==> src/rtl/jstk2_led_spi_tx_if.sv <==
// Colour bus between the colour-setting logic and the JSTK2 LED frame sender.
interface jstk2_led_spi_tx_if;
  logic [23:0] RGBcolor;
  logic        start;
  logic        busy;
  logic        done;

  modport master (
    output RGBcolor,
    output start,
    input  busy,
    input  done
  );

  modport slave (
    input  RGBcolor,
    input  start,
    output busy,
    output done
  );
endinterface

==> src/rtl/jstk2_led_spi_tx.sv <==
// SPI master sending the JSTK2 "set LED" frame: CMD_BYTE, R, G, B, 8'h00.
module jstk2_led_spi_tx #(
  parameter int unsigned CLK_DIV  = 6,
  parameter int unsigned SS_SETUP = 300,
  parameter int unsigned BYTE_GAP = 120,
  parameter int unsigned SS_HOLD  = 300,
  parameter logic [7:0]  CMD_BYTE = 8'h84
) (
  input  logic              clk,
  input  logic              rst,
  jstk2_led_spi_tx_if.slave cbus,
  output logic              ss_n,
  output logic              sclk,
  output logic              mosi
);

  typedef enum logic [2:0] {IDLE, SETUP, SHIFT, GAP, HOLD} state_t;

  localparam logic [31:0] DIV_LAST   = 32'(CLK_DIV - 1);
  localparam logic [31:0] SETUP_LAST = 32'(SS_SETUP - 1);
  localparam logic [31:0] GAP_LAST   = 32'(BYTE_GAP - 1);
  localparam logic [31:0] HOLD_LAST  = 32'(SS_HOLD - 1);

  state_t      state_q, state_nxt;
  logic [31:0] cnt_q, cnt_nxt;
  logic [31:0] div_q, div_nxt;
  logic        ph_q, ph_nxt;
  logic [2:0]  bit_q, bit_nxt;
  logic [2:0]  byte_q, byte_nxt;
  logic [39:0] frame_q, frame_nxt;

  logic ss_n_q, sclk_q, mosi_q, busy_q, done_q;
  logic ss_n_nxt, sclk_nxt, mosi_nxt, busy_nxt, done_nxt;

  always_ff @(posedge clk or posedge rst) begin
    if (rst) begin
      state_q <= IDLE;
      cnt_q   <= '0;
      div_q   <= '0;
      ph_q    <= 1'b0;
      bit_q   <= '0;
      byte_q  <= '0;
      frame_q <= '0;
      ss_n_q  <= 1'b1;
      sclk_q  <= 1'b0;
      mosi_q  <= 1'b0;
      busy_q  <= 1'b0;
      done_q  <= 1'b0;
    end else begin
      state_q <= state_nxt;
      cnt_q   <= cnt_nxt;
      div_q   <= div_nxt;
      ph_q    <= ph_nxt;
      bit_q   <= bit_nxt;
      byte_q  <= byte_nxt;
      frame_q <= frame_nxt;
      ss_n_q  <= ss_n_nxt;
      sclk_q  <= sclk_nxt;
      mosi_q  <= mosi_nxt;
      busy_q  <= busy_nxt;
      done_q  <= done_nxt;
    end
  end

  // frame_q shifts left once per finished bit, so its MSB is always the next bit to send
  always_comb begin
    state_nxt = state_q;
    cnt_nxt   = cnt_q;
    div_nxt   = div_q;
    ph_nxt    = ph_q;
    bit_nxt   = bit_q;
    byte_nxt  = byte_q;
    frame_nxt = frame_q;
    unique case (state_q)
      IDLE: begin
        // done_q marks the completion cycle; a start seen there is dropped
        if (cbus.start && !done_q) begin
          state_nxt = SETUP;
          frame_nxt = {CMD_BYTE, cbus.RGBcolor, 8'h00};
          byte_nxt  = '0;
          cnt_nxt   = '0;
        end
      end
      SETUP: begin
        if (cnt_q == SETUP_LAST) begin
          state_nxt = SHIFT;
          cnt_nxt   = '0;
          div_nxt   = '0;
          ph_nxt    = 1'b0;
          bit_nxt   = 3'd7;
        end else begin
          cnt_nxt = cnt_q + 32'd1;
        end
      end
      SHIFT: begin
        if (div_q == DIV_LAST) begin
          div_nxt = '0;
          if (!ph_q) begin
            ph_nxt = 1'b1;
          end else begin
            ph_nxt    = 1'b0;
            frame_nxt = {frame_q[38:0], 1'b0};
            if (bit_q == 3'd0) begin
              cnt_nxt = '0;
              if (byte_q < 3'd4) begin
                byte_nxt  = byte_q + 3'd1;
                state_nxt = GAP;
              end else begin
                state_nxt = HOLD;
              end
            end else begin
              bit_nxt = bit_q - 3'd1;
            end
          end
        end else begin
          div_nxt = div_q + 32'd1;
        end
      end
      GAP: begin
        if (cnt_q == GAP_LAST) begin
          state_nxt = SHIFT;
          cnt_nxt   = '0;
          div_nxt   = '0;
          ph_nxt    = 1'b0;
          bit_nxt   = 3'd7;
        end else begin
          cnt_nxt = cnt_q + 32'd1;
        end
      end
      HOLD: begin
        if (cnt_q == HOLD_LAST) begin
          state_nxt = IDLE;
          cnt_nxt   = '0;
        end else begin
          cnt_nxt = cnt_q + 32'd1;
        end
      end
      default: state_nxt = IDLE;
    endcase
  end

  // Outputs are decoded from the next state and registered alongside it
  always_comb begin
    ss_n_nxt = (state_nxt == IDLE);
    busy_nxt = (state_nxt != IDLE);
    sclk_nxt = (state_nxt == SHIFT) && ph_nxt;
    mosi_nxt = (state_nxt == SHIFT) && frame_nxt[39];
    done_nxt = (state_q == HOLD) && (cnt_q == HOLD_LAST);
  end

  assign ss_n      = ss_n_q;
  assign sclk      = sclk_q;
  assign mosi      = mosi_q;
  assign cbus.busy = busy_q;
  assign cbus.done = done_q;

endmodule

==> src/flat_wrapper.sv <==
// flat-port wrapper written by rule: the top's interface ports become plain ports
module jstk2_led_spi_tx_flat 
#(
  parameter int unsigned CLK_DIV  = 6,
  parameter int unsigned SS_SETUP = 300,
  parameter int unsigned BYTE_GAP = 120,
  parameter int unsigned SS_HOLD  = 300,
  parameter logic [7:0]  CMD_BYTE = 8'h84
)
  (clk, rst, ss_n, sclk, mosi, cbus_RGBcolor, cbus_start, cbus_busy, cbus_done);
  jstk2_led_spi_tx_if cbus_i ();
  input  logic clk;
  input  logic rst;
  output logic ss_n;
  output logic sclk;
  output logic mosi;
  input wire logic [$bits(cbus_i.RGBcolor)-1:0] cbus_RGBcolor;
  input wire logic [$bits(cbus_i.start)-1:0] cbus_start;
  output wire logic [$bits(cbus_i.busy)-1:0] cbus_busy;
  output wire logic [$bits(cbus_i.done)-1:0] cbus_done;
  assign cbus_i.RGBcolor = cbus_RGBcolor;
  assign cbus_i.start = cbus_start;
  assign cbus_busy = cbus_i.busy;
  assign cbus_done = cbus_i.done;
  jstk2_led_spi_tx #(.CLK_DIV(CLK_DIV), .SS_SETUP(SS_SETUP), .BYTE_GAP(BYTE_GAP), .SS_HOLD(SS_HOLD), .CMD_BYTE(CMD_BYTE)) u_core (.clk(clk), .rst(rst), .cbus(cbus_i), .ss_n(ss_n), .sclk(sclk), .mosi(mosi));
endmodule
==> config.mk <==
export PLATFORM = ihp-sg13g2
export DESIGN_NAME = jstk2_led_spi_tx_flat
export DESIGN_NICKNAME = d
export VERILOG_FILES = /design/src/rtl/jstk2_led_spi_tx_if.sv /design/src/rtl/jstk2_led_spi_tx.sv /design/src/flat_wrapper.sv
export SDC_FILE = /design/constraint.sdc
export NUM_CORES = 1
export LEC_CHECK = 0
export ABC_AREA = 1
export ABC_CLOCK_PERIOD_IN_PS = 3470
export BUFFER_PORTS_ARGS = -buffer_cell sg13g2_buf_2
export CAP_MARGIN = 25
export CELL_PAD_IN_SITES_DETAIL_PLACEMENT = 0
export CELL_PAD_IN_SITES_GLOBAL_PLACEMENT = 1
export CORE_MARGIN = 20
export CORE_UTILIZATION = 45
export CTS_BUF_LIST = sg13g2_buf_16
export CTS_CLUSTER_SIZE = 6
export DETAILED_ROUTE_END_ITERATION = 10
export MAX_ROUTING_LAYER = Metal4
export PLACE_DENSITY_LB_ADDON = 0.12
export SETUP_SLACK_MARGIN = 0.02
export SYNTH_ARGS = -nofsm -noshare
export SYNTH_HDL_FRONTEND = slang
export SYNTH_SLANG_ARGS = --single-unit
==> constraint.sdc <==
create_clock -name clk -period 3.47 [get_ports clk]
set_input_delay 0.5205 -clock clk [delete_from_list [all_inputs] [get_ports clk]]
set_output_delay 0.5205 -clock clk [all_outputs]
set_load 0.005 [all_outputs]
==> ihp-sg13g2_excerpts/config.mk <==
# From ihp-sg13g2/config.mk (excerpt)
# A value set with ?= is a default, which the design's own settings replace.
export DONT_USE_CELLS += \
sg13g2_lgcp_1 \
sg13g2_sighold \
sg13g2_slgcp_1 \
sg13g2_dfrbp_2
export IO_PLACER_V ?= Metal2
export IO_PLACER_H ?= Metal3
export CORE_MARGIN ?= 17.5
export PLACE_DENSITY ?= 0.65
export MIN_ROUTING_LAYER    ?= Metal2
export MAX_ROUTING_LAYER    ?= Metal5
==> ihp-sg13g2_excerpts/tech.lef <==
# From ihp-sg13g2/lef/sg13g2_tech.lef (excerpt)
LAYER Metal2
  TYPE ROUTING ;
  DIRECTION VERTICAL ;
  PITCH 0.48 ;
  WIDTH 0.20 ;
END Metal2
LAYER Metal3
  TYPE ROUTING ;
  DIRECTION HORIZONTAL ;
  PITCH 0.42 ;
  WIDTH 0.20 ;
END Metal3
LAYER Metal4
  TYPE ROUTING ;
  DIRECTION VERTICAL ;
  PITCH 0.48 ;
  WIDTH 0.20 ;
END Metal4
LAYER Metal5
  TYPE ROUTING ;
  DIRECTION HORIZONTAL ;
  PITCH 0.42 ;
  WIDTH 0.20 ;
END Metal5
# From ihp-sg13g2/lef/sg13g2_stdcell.lef (excerpt)
SITE CoreSite
  CLASS CORE ;
  SIZE 0.48 BY 3.78 ;
END CoreSite
==> ihp-sg13g2_excerpts/setRC.tcl <==
# From ihp-sg13g2/setRC.tcl (excerpt)
# kohm/um and pF/um, for estimates until the routed wires are extracted.
set_layer_rc -layer Metal2 -resistance 2.53519E-03 -capacitance 1.69121E-04
set_layer_rc -layer Metal3 -resistance 1.54329E-03 -capacitance 1.82832E-04
set_layer_rc -layer Metal4 -resistance 6.31424E-04 -capacitance 1.66454E-04
set_layer_rc -layer Metal5 -resistance 6.84051E-04 -capacitance 8.57431E-05
set_wire_rc -signal -resistance 2.07259E-03 -capacitance 1.73072E-04
set_wire_rc -clock -resistance 2.48603E-03 -capacitance 1.44812E-04
==> ihp-sg13g2_excerpts/cells.lib <==
/* Excerpt of the cell library that the flow read, with its values unchanged. It holds, for a
   selection of cell families, the type with the most instances after synthesis. Some cells of the
   worst setup path after layout are included. Delay tables are given for some arcs of that path,
   cut to the rows and columns near its slews and loads. Other cells, attributes and tables are
   omitted. */
/* ihp-sg13g2/lib/sg13g2_stdcell_typ_1p20V_25C.lib */
library (sg13g2_stdcell_typ_1p20V_25C) {
  delay_model : table_lookup;
  capacitive_load_unit (1,pf);
  leakage_power_unit : "1pW";
  time_unit : "1ns";
  voltage_unit : "1V";
  input_threshold_pct_fall : 50;
  input_threshold_pct_rise : 50;
  nom_temperature : 25;
  nom_voltage : 1.2;
  output_threshold_pct_fall : 50;
  output_threshold_pct_rise : 50;
  slew_lower_threshold_pct_fall : 20;
  slew_lower_threshold_pct_rise : 20;
  slew_upper_threshold_pct_fall : 80;
  slew_upper_threshold_pct_rise : 80;
  operating_conditions (sg13g2_stdcell_typ_1p20V_25C) {
    process : 1;
    temperature : 25;
    voltage : 1.2;
  }
  lu_table_template (TIMING_DELAY_7x7ds1) {
    variable_1 : input_net_transition;
    variable_2 : total_output_net_capacitance;
  }
  cell (sg13g2_buf_1) {
    area : 7.2576;
    pin (X) {
      direction : "output";
      function : "A";
      timing () {
        related_pin : "A";
        timing_sense : positive_unate;
        timing_type : combinational;
        cell_rise (TIMING_DELAY_7x7ds1) {
          index_1 ("0.0966, 0.174");
          index_2 ("0.0234, 0.039, 0.0648");
          values ( \
            "0.149228, 0.192875, 0.26469", \
            "0.170779, 0.214343, 0.286279" \
          );
        }
      }
    }
    pin (A) {
      direction : "input";
      capacitance : 0.00226339;
    }
  }
  cell (sg13g2_dfrbpq_1) {
    area : 48.9888;
    cell_leakage_power : 510.516;
    pin (Q) {
      direction : "output";
      function : "IQ";
    }
    pin (CLK) {
      direction : "input";
      capacitance : 0.00276968;
    }
    pin (D) {
      direction : "input";
      capacitance : 0.00141962;
    }
    pin (RESET_B) {
      direction : "input";
      capacitance : 0.00508666;
    }
    ff (IQ,IQN) {
      clear : "RESET_B'";
      clocked_on : "CLK";
      next_state : "D";
    }
  }
  cell (sg13g2_inv_1) {
    area : 5.4432;
    cell_leakage_power : 63.0032;
    pin (Y) {
      direction : "output";
      function : "!(A)";
      timing () {
        related_pin : "A";
        timing_sense : negative_unate;
        timing_type : combinational;
        cell_rise (TIMING_DELAY_7x7ds1) {
          index_1 ("0.0186, 0.0966, 0.174");
          index_2 ("0.001, 0.0234");
          values ( \
            "0.0205647, 0.0848969", \
            "0.0398334, 0.127379", \
            "0.0494593, 0.16103" \
          );
        }
      }
    }
    pin (A) {
      direction : "input";
      capacitance : 0.00286745;
    }
  }
  cell (sg13g2_nand2_1) {
    area : 7.2576;
    cell_leakage_power : 81.2456;
    pin (Y) {
      direction : "output";
      function : "!(A*B)";
    }
    pin (A) {
      direction : "input";
      capacitance : 0.00288593;
    }
    pin (B) {
      direction : "input";
      capacitance : 0.00297812;
    }
  }
  cell (sg13g2_nand4_1) {
    area : 10.8864;
    pin (Y) {
      direction : "output";
      function : "!(A*B*C*D)";
      timing () {
        related_pin : "C";
        timing_sense : negative_unate;
        timing_type : combinational;
        cell_fall (TIMING_DELAY_7x7ds1) {
          index_1 ("0.174, 0.3294");
          index_2 ("0.001, 0.0234, 0.039");
          values ( \
            "0.122763, 0.31317, 0.436788", \
            "0.149237, 0.359991, 0.487556" \
          );
        }
      }
    }
    pin (A) {
      direction : "input";
      capacitance : 0.00287103;
    }
    pin (B) {
      direction : "input";
      capacitance : 0.00301034;
    }
    pin (C) {
      direction : "input";
      capacitance : 0.00302907;
    }
    pin (D) {
      direction : "input";
      capacitance : 0.00299934;
    }
  }
  cell (sg13g2_nor2_1) {
    area : 7.2576;
    cell_leakage_power : 82.9235;
    pin (Y) {
      direction : "output";
      function : "!(A+B)";
    }
    pin (A) {
      direction : "input";
      capacitance : 0.00304068;
    }
    pin (B) {
      direction : "input";
      capacitance : 0.00291906;
    }
  }
  cell (sg13g2_o21ai_1) {
    area : 9.072;
    pin (Y) {
      direction : "output";
      function : "!((A1+A2)*B1)";
      timing () {
        related_pin : "A2";
        timing_sense : negative_unate;
        timing_type : combinational;
        cell_fall (TIMING_DELAY_7x7ds1) {
          index_1 ("0.174, 0.3294, 0.6408");
          index_2 ("0.001, 0.0234");
          values ( \
            "0.0752713, 0.197652", \
            "0.0903018, 0.244209", \
            "0.105905, 0.314431" \
          );
        }
      }
    }
    pin (A1) {
      direction : "input";
      capacitance : 0.00337155;
    }
    pin (A2) {
      direction : "input";
      capacitance : 0.0033406;
    }
    pin (B1) {
      direction : "input";
      capacitance : 0.00320963;
    }
  }
}
* Cells and area after synthesis, for the excerpt's cell types *
instances and area
  cell                           number  total area (um2)
  dfrbpq_1                       111     5437.8
  inv_1                          109     593.3
  nand2_1                        76      551.6
  nor2_1                         58      420.9
  o21ai_1                        57      517.1
  buf_1                          14      101.6
  nand4_1                        13      141.5
  types not in the excerpt (20)  195     1989.1
  total                          633     9753.0

* Worst setup path after layout, arc by arc *
Extracted parasitics: loads include the wires, and delays are computed at the effective capacitance, not at the whole load.

launch
  kind = register to register
  clock arrival at the launching flip-flop = 0.2116 ns

arcs
  cell      pins      transitions   wire delay to the input (ns)  slew at the input (ns)  fanout  output load (pF)  arc delay (ns)
  dfrbpq_1  CLK -> Q  rise -> fall  0.0000                        0.0249                  4       0.0146            0.1905
  nor4_1    B -> Y    fall -> rise  0.0001                        0.0528                  1       0.0098            0.2269
  nand4_1   C -> Y    rise -> fall  0.0002                        0.2162                  1       0.0065            0.1777
  nor2_1    B -> Y    fall -> rise  0.0001                        0.1192                  3       0.0157            0.1610
  nand2_1   A -> Y    rise -> fall  0.0002                        0.1549                  4       0.0166            0.1529
  nor2_1    B -> Y    fall -> rise  0.0002                        0.1272                  8       0.0380            0.3008
  nor2_1    B -> Y    rise -> fall  0.0010                        0.3242                  2       0.0066            0.1020
  inv_1     A -> Y    fall -> rise  0.0001                        0.0756                  5       0.0215            0.1090
  buf_1     A -> X    rise -> rise  0.0001                        0.1032                  6       0.0294            0.1678
  buf_1     A -> X    rise -> rise  0.0003                        0.1261                  6       0.0301            0.1759
  buf_1     A -> X    rise -> rise  0.0004                        0.1287                  8       0.0420            0.2098
  o21ai_1   A2 -> Y   rise -> fall  0.0007                        0.1764                  1       0.0047            0.0960

at the end point
  arrival time = 2.2854 ns
  data required time = 3.5576 ns
  path slack = 1.2722 ns

==> metrics.md <==
| Metric | Value |
|---|---|
| Maximum number of pins on one net before global-route repair | 17 |
| Tightest Hold Check Type | register to register |
| Share of the yosys chip area belonging to registers | 55.8% |
| Crit Path Category | register to register |
| Leak | 0.687 µW |
| Worst slack, placed | 1.25 ns |
| Post-Syn Instances | 633 |
| Final Hold Viols | 0 |
| Unique masters post-synth | 27 |
| Total grt overflow | 0 |
| Setup crit start | u_core.div_q[16] |
| Setup TNS | 0 ns |
| Max-fanout violation count | 1 |
| Pwr Density | 250 mW/mm² |
| Wirelength per Cell | 23.0 µm |
| Final min period | 2.20 ns |
| Share of layout cells above drive strength 1 | 9.87% |
| Post-CTS sizing | 0 |
| Hpwl dp | 12,300 µm |
| Core Area | 0.0211 mm² |
| Largest family of logic cells by synthesized area | simple AND/OR/NAND/NOR gates |
| Worst-Skew Late Latency | 0.21 ns |
| Initial DRT Pass Iterations | 4 |
| Slowest CP cell | nor2_1 |
| Die X | 187 µm |
| Starting density of the core | 46.2% |
| TritonCTS clock tree | built |
| Final worst path period share | 63.3% |
| Clk sink count | 111 |
| Biggest cell delay along the critical path | 0.30 ns |
| Crit-path cells | nor4_1 > nand4_1 > nor2_1 > nand2_1 > nor2_1 > nor2_1 > inv_1 > buf_1 > buf_1 > buf_1 > o21ai_1 |
| Crit Path Max Fanout | 8 |
| Post-route ant nets | 0 |
| Reg-to-Reg End | u_core.frame_q[29] |
| Row cnt | 38 |
| Yosys reg bits | 111 |
| Tap Count | 0 |
| CP Launch Type | register |
| RSZ-0062 raised after global routing | no |
| Most frequent cells in the layout | 111 x dfrbpq_1, 110 x inv_1, 76 x nand2_1 |
| Worst Setup EP | u_core.frame_q[29] |
| Via density | 6.15 |
| Antenna violations before repair | 0 |
| Hold Crit Depth | 2 |
| Required time of the critical path | 3.56 ns |
| Status | finished with violations |
| Nets | 737 |
| Slew Limit Fails | 0 |
| Mux share of post-synthesis cell area | 0% |
| Critical path depth in cells | 11 |
| Root buffer cell | buf_16 |
| Fin Hold WS | 0.287 ns |
| Area Growth Syn to Fin | 12.8% |
| CP delay by family, top | simple AND/OR/NAND/NOR gates |
| Xor and xnor area share after synthesis | 0.298% |
| Setup Buffers After CTS | 0 |
| Setup slack after layout | 1.27 ns |
| Number of diodes | 0 |
| Worst VDD drop | 0.00677 V |
| Placer Congestion | 0.602 |
| Hold Buf Count CTS | 0 |
| Commonest non-fill, non-tap cell in the layout | dfrbpq_1 |
| Fillers | 1,199 |
| Post-synthesis compound-gate area fraction | 13.4% |
| Drc violations | 0 |
| Ys Warns | 1 |
| Htree depth | 4 |
| CTS Buf Count | 17 |
| Final setup viols | 0 |
| Port Buf Inserts | 31 |
| Reg2Reg Setup Slack | 1.27 ns |
| CP Data Arrival Time | 2.29 ns |
| Final wirelength | 16,300 µm |
| Clock Skews | 0.00523 ns |
| Reg2reg path depth | 11 |
| First-pass GRT wire length | 26,900 µm |
| Ports | 32 |
| Die footprint | 0.0351 mm² |
| Clock tree buffer depth | 2 |
| GRT Total Usage | 8.90% |
| Clock Pin Slew Worst Setup and Hold Paths | 0.03 ns |
| Relative slew margins | 87.1% |
| Chip height | 187 µm |
| Fmax | 0.455 GHz |
| Syn Area/Cell | 15.4 µm² |
| Worst slew pin tran | 0.324 ns |
| 1st-iter DRT viols | 267 |
| Critical R2R Launch | u_core.div_q[16] |
| Failing checks | max-fanout violations |
| Max cap viols | 0 |
| Syn_nets | 660 |
| Vias in the first global route | 4,564 |
| Via count | 4,362 |
| Simple-Gate Fraction of Synth Area | 23.1% |
| Crit. End Element | register |
| CP Buf/Inv Count | 4 |
| Post-Syn Area | 0.00975 mm² |
-- report_power, final --
part / internal [µW] / total (µW) / switching, µW
clock: 708 / 1070 / 361
sequential: 1650 / 1650 / 0
combinational: 10.6 / 31.5 / 20.8
-- worst register-to-register path: cells and delay by family, from the launching register on --
family,cells,stage delay [ns]
AO/OA/AOI/OAI,1,0.10
buffers and inverters,4,0.67
flip-flops,1,0.19
AND/OR/NAND/NOR,6,1.12
-- stage by stage --
stage	total power, µW	instance area, µm²	utilization (%)	std cells
6_report	2750	11000	52.2	709
5_1_grt	2820	11000	52.2	709
4_1_cts	2770	11000	52.2	709
3_5_place_dp	1700	10200	48.5	691
3_3_place_gp	1700	10200	48.5	691
2_1_floorplan	1680	9750	-	633
-- state kept, by name, indices dropped and copies added (netlist names) --
signal and flops:
u_core.cbus.busy 1, u_core.div_q 32, u_core.cnt_q 32, u_core.cbus.done 1, u_core.ss_n 1, u_core.ph_q 1
u_core.sclk 1, u_core.frame_q 32, u_core.mosi 1, u_core.state_q 3, u_core.bit_q 3, u_core.byte_q 3
-- metal layers --
layer / global-route usage, % / vias up / wire, µm / share of wire (%)
Metal5: - / - / 0 / 0
Metal4: 0 / 0 / 174 / 1.1
Metal3: 10.1 / 44 / 7070 / 43
Metal2: 16.2 / 1975 / 9030 / 55
Metal1: - / 2343 / - / -
-- synthesized netlist by cell type --
cell type / n / area share [%]
and3_1: 5 / 0.65
inv_1: 109 / 6.1
nor2b_2: 1 / 0.13
nand2_2: 7 / 0.78
nand4_1: 13 / 1.5
a21oi_1: 35 / 3.3
nor4_1: 16 / 1.8
o21ai_1: 57 / 5.3
nor2_1: 58 / 4.3
a21o_1: 2 / 0.26
a22oi_1: 33 / 3.7
nand2_1: 76 / 5.7
and2_2: 1 / 0.11
nor3_2: 4 / 0.67
dfrbpq_1: 111 / 56
nand2b_1: 9 / 0.84
inv_2: 1 / 0.074
and2_1: 4 / 0.37
buf_2: 3 / 0.28
xnor2_1: 2 / 0.30
nor2b_1: 13 / 1.2
a221oi_1: 6 / 0.89
nand3b_1: 1 / 0.13
nor3_1: 20 / 1.9
nand3_1: 24 / 2.2
nor2_2: 8 / 0.89
buf_1: 14 / 1.0
-- worst min-delay path by stage --
stage                             from                 end  slack (ns)
finish              u_core.frame_q[35]  u_core.frame_q[35]        0.29
global route        u_core.frame_q[35]  u_core.frame_q[36]        0.30
CTS                 u_core.frame_q[35]  u_core.frame_q[36]        0.29
detailed placement  u_core.frame_q[35]  u_core.frame_q[36]        0.28
global placement    u_core.frame_q[35]  u_core.frame_q[35]        0.28
floorplan             u_core.div_q[31]    u_core.div_q[31]        0.27
-- cell families after synthesis --
group / after synthesis
buffers and inverters: 127
DFF: 111
xor gates and xnor gates: 2
and+or+nand+nor: 260
AOI/OAI and AO/OA: 133
-- layout make-up --
| type | count | area (µm²) | area share [%] |
|---|---|---|---|
| Inverter | 110 | 601 | 5.46 |
| Timing Repair Buffer | 75 | 601 | 5.46 |
| Clock buffer | 17 | 771 | 7.01 |
| Multi-Input combinational cell | 395 | 3590 | 32.6 |
| Clock inverter | 1 | 5.44 | 0.0495 |
| Sequential cell | 111 | 5440 | 49.4 |
Note: power is estimated with default switching activity, not from simulation.
